File: config.mk
export PLATFORM = ihp-sg13g2
export DESIGN_NAME = edge_relax_unit
export DESIGN_NICKNAME = d
export VERILOG_FILES = /design/src/rtl/graph_pkg.sv /design/src/rtl/sat_add.sv /design/src/rtl/edge_relax_unit.sv
export SDC_FILE = /design/constraint.sdc
export NUM_CORES = 1
export LEC_CHECK = 0
export ABC_AREA = 1
export ABC_CLOCK_PERIOD_IN_PS = 4100
export BUFFER_PORTS_ARGS = -buffer_cell sg13g2_buf_4
export CAP_MARGIN = 10
export CORE_ASPECT_RATIO = 2
export CORE_UTILIZATION = 50
export CTS_CLUSTER_SIZE = 4
export DETAILED_ROUTE_END_ITERATION = 8
export PLACE_DENSITY_LB_ADDON = 0.12
export SLEW_MARGIN = 20
export SYNTH_ARGS = -nofsm -noshare
export SYNTH_HDL_FRONTEND = slang
export SYNTH_HIERARCHICAL = 1
export SYNTH_SLANG_ARGS = --single-unit
File: constraint.sdc
create_clock -name clk -period 4.1 [get_ports clk]
set_input_delay 0.205 -clock clk [delete_from_list [all_inputs] [get_ports clk]]
set_output_delay 0.205 -clock clk [all_outputs]
set_load 0.1 [all_outputs]
File: src/rtl/graph_pkg.sv
// Shared types and constants for the arbitrage graph pipeline.
package graph_pkg;
  localparam int NEDGE = 4;
  localparam int VW    = 7;
  localparam int DW    = 25;
  localparam int EW    = 32;

  typedef logic signed [DW-1:0] dist_t;

  typedef struct packed {
    logic [VW-1:0] dst;
    dist_t         weight;
  } edge_t;

  localparam dist_t INF     = 25'h0FFFFFF;
  localparam dist_t NEG_MIN = {1'b1, {(DW-1){1'b0}}};

  typedef enum logic [2:0] {
    S_IDLE,
    S_LOOKUP,
    S_CMP,
    S_EMIT,
    S_FIN
  } state_t;
endpackage

File: src/rtl/sat_add.sv
// Saturating signed DW-bit adder; anything at or above INF reads as INF.
module sat_add
  import graph_pkg::*;
(
  input  logic signed [DW-1:0] a,
  input  logic signed [DW-1:0] b,
  output logic signed [DW-1:0] sum
);
  localparam logic signed [DW:0] HI = {1'b0, INF};
  localparam logic signed [DW:0] LO = {1'b1, NEG_MIN};

  logic signed [DW:0] wide;

  assign wide = {a[DW-1], a} + {b[DW-1], b};

  always_comb begin
    if (wide >= HI)     sum = INF;
    else if (wide < LO) sum = NEG_MIN;
    else                sum = wide[DW-1:0];
  end
endmodule

File: src/rtl/edge_relax_unit.sv
// Serial Bellman-Ford relaxation over one sorted bundle of up to NEDGE edges.
//
//   state  | meaning
//   IDLE   | ready for a bundle
//   LOOKUP | read destination distance from RAM
//   CMP    | compare candidate against RAM result
//   EMIT   | hold update until the writer takes it
//   FIN    | one-cycle done pulse
module edge_relax_unit
  import graph_pkg::*;
(
  input  logic                  clk,
  input  logic                  reset,
  input  logic                  in_valid,
  output logic                  in_ready,
  input  logic [NEDGE*EW-1:0]   in_edges,
  input  logic [2:0]            in_cnt,
  input  logic [DW-1:0]         src_dist,
  output logic                  rd_en,
  output logic [VW-1:0]         rd_addr,
  input  logic [DW-1:0]         rd_data,
  output logic                  upd_valid,
  input  logic                  upd_ready,
  output logic [VW-1:0]         upd_vertex,
  output logic [DW-1:0]         upd_dist,
  output logic                  done,
  output logic [15:0]           relax_cnt
);
  localparam logic [2:0] NEDGE3 = 3'(NEDGE);

  state_t              state, state_nxt;
  logic [NEDGE*EW-1:0] edges_q;
  logic [2:0]          cnt_q;
  dist_t               src_q;
  logic [2:0]          idx_q;
  edge_t               cur_edge;
  dist_t               cand;
  logic                better;
  logic                last;

  assign cur_edge = edges_q[idx_q[1:0]*EW +: EW];
  assign better   = cand < $signed(rd_data);
  assign last     = (idx_q + 3'd1) >= cnt_q;

  sat_add u_sat_add (
    .a   (src_q),
    .b   (cur_edge.weight),
    .sum (cand)
  );

  always_ff @(posedge clk or posedge reset) begin
    if (reset) state <= S_IDLE;
    else       state <= state_nxt;
  end

  always_comb begin
    state_nxt = state;
    case (state)
      S_IDLE:
        if (in_valid)
          state_nxt = (in_cnt == 3'd0 || $signed(src_dist) == INF) ? S_FIN : S_LOOKUP;
      S_LOOKUP: state_nxt = S_CMP;
      S_CMP:
        if (better)    state_nxt = S_EMIT;
        else           state_nxt = last ? S_FIN : S_LOOKUP;
      S_EMIT:
        if (upd_ready) state_nxt = last ? S_FIN : S_LOOKUP;
      S_FIN:    state_nxt = S_IDLE;
      default:  state_nxt = S_IDLE;
    endcase
  end

  always_comb begin
    in_ready  = 1'b0;
    rd_en     = 1'b0;
    rd_addr   = '0;
    upd_valid = 1'b0;
    done      = 1'b0;
    case (state)
      S_IDLE:   in_ready  = 1'b1;
      S_LOOKUP: begin
        rd_en   = 1'b1;
        rd_addr = cur_edge.dst;
      end
      S_EMIT:   upd_valid = 1'b1;
      S_FIN:    done      = 1'b1;
      default:  ;
    endcase
  end

  // Bundle holding registers, edge index and the registered update.
  always_ff @(posedge clk or posedge reset) begin
    if (reset) begin
      edges_q    <= '0;
      cnt_q      <= '0;
      src_q      <= '0;
      idx_q      <= '0;
      upd_vertex <= '0;
      upd_dist   <= '0;
      relax_cnt  <= '0;
    end else begin
      case (state)
        S_IDLE:
          if (in_valid) begin
            edges_q <= in_edges;
            cnt_q   <= (in_cnt > NEDGE3) ? NEDGE3 : in_cnt;
            src_q   <= src_dist;
            idx_q   <= '0;
          end
        S_CMP:
          if (better) begin
            upd_vertex <= cur_edge.dst;
            upd_dist   <= cand;
          end else begin
            idx_q <= idx_q + 3'd1;
          end
        S_EMIT:
          if (upd_ready) begin
            relax_cnt <= relax_cnt + 16'd1;
            idx_q     <= idx_q + 3'd1;
          end
        default: ;
      endcase
    end
  end
endmodule

* After elaboration in Yosys (flattened, before gate mapping) *
Cells that the tools add are included.

cells by class
  add/subtract/negate cells = 3
  multipliers = 0
  div/mod/pow operators = 0
  $lt $le $gt $ge = 5
  equality and inequality tests = 8
  shift-type cells = 1
  muxes and demuxes = 18
  bitwise gates (word level) = 0
  reductions and logical operators = 9

operator list
  kind                   number
  $shiftx 128x8->32      1
  $mux 25                2
  $mux 3                 9
  $add 25x25->26         1
  $ge 26x25->1 const B   1
  $lt 26x25->1 const B   1
  $eq 25x25->1 const B   1
  $lt 25x25->1           1
  $add 16x1->16 const B  1
  $pmux 3 s4             1
  $pmux 3 s3             1
  $reduce_and 2->1       4
  $mux 7                 1
  $eq 3x2->1 const B     2
  $logic_not 3->1        2
  $ne 2x2->1 const B     3
  $mux 1                 4
  $reduce_and 4->1       1
  $add 3x1->3 const B    1
  $eq 3x1->1 const B     1
  $eq 3x3->1 const B     1
  $ge 3x3->1             1
  $gt 3x3->1 const B     1
  $reduce_bool 3->1      1
  $logic_or 1x1->1       1

word-level totals
  register bits after elaboration = 210
  bits in latches = 0
  bits in writable memories = 0
  memory bits (read-only) = 0
  input port bits = 185
  output and inout bits = 59
  logic and storage cells = 52
  memories kept = 0

* Depth between registers and ports, before layout *
Gate-level depths: netlist (run 1).

  word-level depth = 8
  mapped depth = 61
  depth with buffers taken out = 58

* Modules after synthesis *
Netlist (run 1), hierarchy kept.

modules (own cells, without submodules)
  module           times used  cells each  area an instance (µm²)  seq. area each (µm²)
  edge_relax_unit  1           873         17,411.4                10,287.6
  sat_add          1           285         2,558.3                 0.0

* Least setup slack after synthesis (run 1) *
No wires, ideal clock.

  kind = flip-flop to flip-flop
  start = register idx_q[0]
  end = register state[1]
  arrival time = 3.779 ns
  required time = 3.973 ns
  slack = 0.194 ns
  stages on the path, launching flop included = 52
  period minus slack after synthesis = 3.906 ns
  cell sequence = dfrbpq_1 buf_1 buf_1 buf_1 o21ai_1 o21ai_1 nand2_2 o21ai_1 nand2_1 nand2_2 nand2_2 nand2_2 nand2_2 nand2_2 nand3_1 nand2_1 nand3_1 nand2_1 [16 not listed] nand2_2 buf_8 nand2_2 inv_1 nand2_1 and3_1 inv_1 nor4_2 inv_1 nor4_1 nand2_1 nand2_2 nand2_2 nand2_2 buf_8 buf_16 buf_16 nand3_1

RTL lines
  what                    RTL line                text
  start, declared         edge_relax_unit.sv:35   logic [2:0] idx_q;
  start signal, assigned  edge_relax_unit.sv:115  idx_q <= idx_q + 3'd1;
  start signal, assigned  edge_relax_unit.sv:120  idx_q <= idx_q + 3'd1;
  end signal, assigned    edge_relax_unit.sv:53   else state <= state_nxt;
  end, declared           edge_relax_unit.sv:31   state_t state, state_nxt;

==> results by group, run 1 <==
Run status
  – Status: completed

CTS
  – # H-tree levels: 3
  – Clock slew at reported path FFs: 20 ps
  – Root buffer cell: buf_16
  – Hold_buf cts: 0
  – CTS Buffer Depth: 3
  – Clk sinks: 210
  – TritonCTS Buffers: 62
  – TritonCTS clock tree: built
  – Worst-Skew Late Latency: 270 ps

STA
  – Final setup viols: 0
  – Final Cycle Share: 98.8%
  – RSZ-0062 raised after global routing: yes
  – Max Clock Skew: 9.90 ps
  – Min Hold Slack: 116 ps
  – Worst slew margin: 83.0%
  – F_max: 247 MHz
  – Setup_tns: 0 ps
  – Worst slew pin tran: 425 ps
  – Final critical-path required period: 4050 ps
  – Hold Fails Final Rpt: 0
  – Max-fanout violation count: 0
  – Final slew viol count: 0

Worst setup path
  – CP arrival: 4190 ps
  – Buffer and inverter count on the worst path: 15
  – Worst reg2reg path depth: 50
  – R2R Path Start: idx_q[0]$_DFFE_PP0P_
  – Slowest CP cell: dfrbpq_2
  – Critical Path Start: idx_q[0]$_DFFE_PP0P_
  – Crit Path Class: register to register
  – R2r endpoint: upd_dist[17]$_DFFE_PP0P_
  – Setup slack, reg-to-reg: 50 ps
  – Element type at the critical path end: register
  – Critical Path Most Common Cell: nand2_2
  – CP startpoint kind: register
  – Worst-path fanout max: 8
  – Critical Path RT: 4240 ps
  – Delay-heaviest family, CP: simple AND/OR/NAND/NOR gates
  – Max incr delay on CP: 200 ps

Synth
  – Ys Warns: 4
  – Synthesized area per cell: 17.2 um2
  – Mapped Area: 20,000 um2
  – Sequential element share of the synthesized area: 51.5%
  – Netlist cell types: 34
  – Synth Register Bits: 210
  – Syn Nets: 1,343
  – Syn Inst Count: 1,158

Global routing
  – Total GRT Usage: 10.1%
  – Largest net degree at the start of global routing: 9
  – Number of global-route vias before repair: 9,358
  – Initial antenna violation count: 1
  – First-pass GRT wire length: 65.0 mm
  – GRT overflow: 0

Die
  – Chip width: 176 um
  – IO Pins: 244
  – Die extent in y: 318 um
  – N_taps: 0
  – Num rows: 74
  – Core footprint: 39,300 um2
  – Full die area: 56,000 um2
  – Initial Util: 50.8%

Detailed routing
  – Vias: 8,956
  – DRC viols: 0
  – DRT iter0 DRCs: 423
  – Per-cell routed wire length: 26.9 um
  – Router iterations before antenna repair: 5
  – Drt total wl: 42.6 mm
  – Post-route ant nets: 0
  – Vias per inst: 5.65

Placed design
  – Hpwl dp: 33.9 mm
  – Final GP Congestion: 0.551
  – Port Buffers: 243

Hold path
  – Hold Path End: cnt_q[1]$_DFFE_PP0P_
  – Worst hold path startpoint: in_cnt[1]
  – Hold depth: 3
  – Hold WC Path Type: input port to register

Finish
  – Final #Nets: 1,768
  – Antenna fix cells: 0
  – Ratio of cells with drive above 1 in the final layout: 29.0%
  – Fillers: 1,829
  – Area grow syn2layout: 38.6%

Run
  – Maxcap violations: 0
[state kept, by name, summed over array words and instances, names as in the netlist]
| signal | flops |
|---|---|
| state | 3 |
| relax_cnt | 16 |
| idx_q | 3 |
| edges_q | 128 |
| cnt_q | 3 |
| src_q | 25 |
| upd_dist | 25 |
| upd_vertex | 7 |
[worst max-delay path by stage]
stage | endpoint | cells after the start
after floorplan | cnt_q[0]$_DFFE_PP0P_ | 1
after global placement | idx_q[0]$_DFFE_PP0P_ | 56
after detailed placement | upd_dist[16]$_DFFE_PP0P_ | 57
after CTS | upd_dist[17]$_DFFE_PP0P_ | 61
after global routing | upd_dist[17]$_DFFE_PP0P_ | 59
final | upd_dist[17]$_DFFE_PP0P_ | 50
[cells in the final DEF, fill, tap and decap left out, types with 36 or more instances in the layout]
cell type,count
a22oi_1,36
buf_1,137
buf_16,68
buf_4,243
dfrbpq_1,209
inv_1,106
mux2_1,144
nand2_1,136
nand2_2,83
nand2b_1,43
nor2_1,77
o21ai_1,101
[synth_stat cells]
cell type  number  area share (%)
inv_1         113             3.1
nor2b_1         7            0.32
nand3b_1        1           0.064
nor3_1         14            0.64
or2_2           2            0.11
nor3_2          1           0.082
nor2_1         82             3.0
nor2_2         11            0.60
and3_1          1           0.064
nor4_2          1            0.11
nand2_1       162             5.9
and4_1          1           0.073
mux2_1        144              13
buf_16          2            0.45
a21oi_1        31             1.4
xor2_1         18             1.3
nand3_1        24             1.1
o21ai_1       101             4.6
inv_2           3            0.11
nor4_1          4            0.22
buf_8           8            0.94
or2_1           8            0.36
dfrbpq_1      210              52
a221oi_1        8            0.58
nand4_1         5            0.27
buf_1          35             1.3
a22oi_1        36             2.0
xnor2_1        21             1.5
buf_4           1           0.073
nand2_2        57             3.1
inv_4           1           0.055
buf_2           1           0.045
nand2b_2        1           0.073
nand2b_1       43             2.0
[per-layer routing]
metal   track usage, %  wire (um)  part of all wire, %
Metal3            15.6      18400                   43
Metal2            25.8      23200                   55
Metal4           0.118       1000                  2.3
Metal5               0          0                    0
[what timing repair did]
action	4_1_cts	5_1_grt
resized for setup	15	60
pin swaps	4	30
setup endpoints to repair	11	38
setup buffers	6	20
[stage by stage]
stage / instance area (um2) / worst slack (ps) / instances / utilization [%]
finish: 27700 / 47.8 / 1585 / 70.4
global route: 27700 / -311 / 1585 / 70.4
CTS: 27200 / 12.1 / 1566 / 69.2
detailed placement: 24100 / -77.6 / 1494 / 61.4
global placement: 24100 / -4.25 / 1492 / 61.3
floorplan: 20000 / 130 / 1158 / -
[worst min-delay path, delay by kind of cell]
family / cells / cell delay [ps]
compound gates: 1 / 40
simple gates: 1 / 40
buf+inv: 1 / 60
[kinds of logic after synthesis]
group,after synthesis,share of synthesized area [%]
multiplexers,144,13.1
XOR/XNOR,39,2.83
AO/OA/AOI/OAI,176,8.53
flip-flops,210,51.5
AND/OR/NAND/NOR,425,18.0
buffers and inverters,164,6.03
[cell type report]
cell class              instances  area, um2  area share [%]
flip-flops and latches        210      10300            37.2
multi-input cells             784       8640            31.2
repair buffers                408       5130            18.5
clock buffers                  65       2950            10.7
inverters                     117        664            2.40
clock inverters                 1       7.26          0.0262
Power of run 1 is not shown: default switching activity piles up to over one toggle a cycle in this logic, so the estimate is an artifact.
==> inputs of run 2 (changes only) <==
CELL_PAD_IN_SITES_DETAIL_PLACEMENT = 1   (was default)
CELL_PAD_IN_SITES_GLOBAL_PLACEMENT = 2   (was default)
CORE_UTILIZATION = 33   (was 50)
CTS_CLUSTER_SIZE = 5   (was 4)
==> run 2 against run 1 <==
Effect of this change:
- the run now ends with setup timing unresolved
- count of clock-buffer cells in the layout decreased by 8
- wire length increased by 17%
- flip-flop and latch count unchanged
- utilization decreased by 23 points
- final cell count increased by 8.1%
- maximum frequency decreased by 2.8%
- non-clock buffer count increased by 138
- final area increased by 2.9%
- largest cell class unchanged
==> results by group, run 2 (synthesized netlist as in run 1, its figures left out) <==
Hold path
  – Hold depth: 3 (unchanged)
  – Worst hold path startpoint: src_dist[14]
  – Hold Path End: src_q[14]$_DFFE_PP0P_
  – Hold WC Path Type: input port to register

Detailed routing
  – Router iterations before antenna repair: 4 (-1)
  – Vias per inst: 5.47 (-3.2%)
  – Vias: 9,377 (+4.7%)
  – DRT iter0 DRCs: 340 (-20%)
  – Post-route ant nets: 0 (unchanged)
  – Per-cell routed wire length: 29.1 um (+8.5%)
  – DRC viols: 0 (unchanged)
  – Drt total wl: 49.9 mm (+17%)

Die
  – Full die area: 80,000 um2 (+43%)
  – Chip width: 209 um (+19%)
  – IO Pins: 244 (unchanged)
  – Num rows: 91 (+23%)
  – Initial Util: 33.5% (-17 points)
  – N_taps: 0 (unchanged)
  – Core footprint: 59,600 um2 (+52%)
  – Die extent in y: 383 um (+21%)

Run
  – Maxcap violations: 0 (unchanged)

Global routing
  – First-pass GRT wire length: 76.5 mm (+18%)
  – Number of global-route vias before repair: 10,700 (+14%)
  – GRT overflow: 0 (unchanged)
  – Total GRT Usage: 8.41% (-1.7 points)
  – Initial antenna violation count: 0 (-1)
  – Largest net degree at the start of global routing: 9 (unchanged)

STA
  – Setup_tns: -1580 ps (-1580 ps)
  – Final Cycle Share: 102% (+2.9 points)
  – Max Clock Skew: 10.1 ps (+0.205 ps)
  – Worst slew pin tran: 650 ps (+225 ps)
  – Min Hold Slack: 119 ps (+2.16 ps)
  – Hold Fails Final Rpt: 0 (unchanged)
  – Final critical-path required period: 4170 ps (+119 ps)
  – F_max: 240 MHz (-2.8%)
  – Final setup viols: 35 (+35)
  – RSZ-0062 raised after global routing: yes
  – Worst slew margin: 74.1% (-9.0 points)
  – Worst setup margin: -71.0 ps (-119 ps)
  – Max-fanout violation count: 0 (unchanged)
  – Final slew viol count: 0 (unchanged)

Worst setup path
  – Critical Path Most Common Cell: nand2_2
  – Element type at the critical path end: register
  – Crit Path Class: register to register
  – Slowest CP cell: dfrbpq_2
  – Setup slack, reg-to-reg: -70 ps (-120 ps)
  – R2r endpoint: upd_vertex[5]$_DFFE_PP0P_
  – Worst reg2reg path depth: 51 (+2.0%)
  – CP startpoint kind: register
  – Worst-path fanout max: 8 (unchanged)
  – R2R Path Start: idx_q[0]$_DFFE_PP0P_
  – Critical Path RT: 4230 ps (about the same)
  – CP arrival: 4300 ps (+110 ps)
  – Max incr delay on CP: 210 ps (about the same)

Placed design
  – Final GP Congestion: 0.532 (-3.4%)
  – Placed Cells: 1,595 (+6.8%)
  – Port Buffers: 243 (unchanged)
  – Pre-CTS setup slack: -493 ps (-416 ps)
  – Hpwl dp: 40.7 mm (+20%)

Finish
  – Largest registers: edges_q x128, src_q x25, upd_dist x25
  – Fillers: 3,962 (+120%)
  – Commonest non-fill, non-tap cell in the layout: buf_1
  – Top reg by flops: edges_q
  – Antenna fix cells: 0 (unchanged)
  – Area grow syn2layout: 42.7%
  – Multi-input logic area: 8730 um2 (+1.0%)
  – Sequential Area: 10,300 um2 (about the same)
  – Cell Count, Final, Fillers Out: 1,714 (+8.1%)
  – Final #Nets: 1,895 (+7.2%)
  – Ratio of cells with drive above 1 in the final layout: 28.3% (-0.73 points)
  – Most frequent cells in the layout: 266 x buf_1, 250 x buf_4, 208 x dfrbpq_1, 144 x mux2_1, 110 x nand2_1
  – Max reg flops: 128 (unchanged)

CTS
  – CTS Buffer Depth: 3 (unchanged)
  – Clk sinks: 210 (unchanged)
  – # H-tree levels: 3 (unchanged)
  – TritonCTS Buffers: 51 (-18%)
  – Root buffer cell: buf_16
  – TritonCTS clock tree: built
  – Worst-Skew Late Latency: 270 ps (about the same)
  – Hold_buf cts: 0 (unchanged)
  – Clock slew at reported path FFs: 20 ps (about the same)

Run status
  – Violated checks: setup timing
  – Status: finished, violations left
run 2: how the worst max path moves through the flow:
stage,start,to,depth (start not counted)
global route,idx_q[1]$_DFFE_PP0P_,upd_dist[14]$_DFFE_PP0P_,53
CTS,idx_q[1]$_DFFE_PP0P_,upd_dist[19]$_DFFE_PP0P_,61
finish,idx_q[0]$_DFFE_PP0P_,upd_vertex[5]$_DFFE_PP0P_,51
global placement,idx_q[0]$_DFFE_PP0P_,upd_dist[2]$_DFFE_PP0P_,48
floorplan,reset,cnt_q[0]$_DFFE_PP0P_,1
detailed placement,idx_q[0]$_DFFE_PP0P_,upd_dist[2]$_DFFE_PP0P_,47
run 2: through the flow:
stage | cell area (um2) | utilization, %
6_report | 28500 | 47.8
5_1_grt | 28500 | 47.8
4_1_cts | 28200 | 47.2
3_5_place_dp | 25000 | 41.9
3_3_place_gp | 25000 | 41.9
2_1_floorplan | 20000 | -
run 2: metal layers:
layer	vias up	track usage, %	routed length (um)
Metal3	57	13.7	22800
Metal2	4192	20.6	26800
Metal1	5128	-	-
Metal4	0	0	358
Metal5	-	0	0
run 2: final cells by class:
type                            instances  area share [%]
Multi-Input combinational cell        784            30.6
Inverter                              117            2.31
Clock buffer                           57            9.07
Timing Repair Buffer                  546            21.9
Sequential cell                       210            36.1
run 2: timing repair:
item / 4_1_cts / 5_1_grt
setup endpoints to repair: 38 / 38
pin swaps: 23 / 41
resized for setup: 45 / 59
setup buffers: 55 / 18
run 2: worst max-delay path: cells and delay by family (launching register included):
family / cells / cell delay [ps]
flip-flops: 1 / 210
AO/OA/AOI/OAI: 5 / 460
XOR/XNOR: 1 / 120
AND/OR/NAND/NOR: 31 / 2130
buffers and inverters: 14 / 1110
Power of run 2 is left out for the same reason.
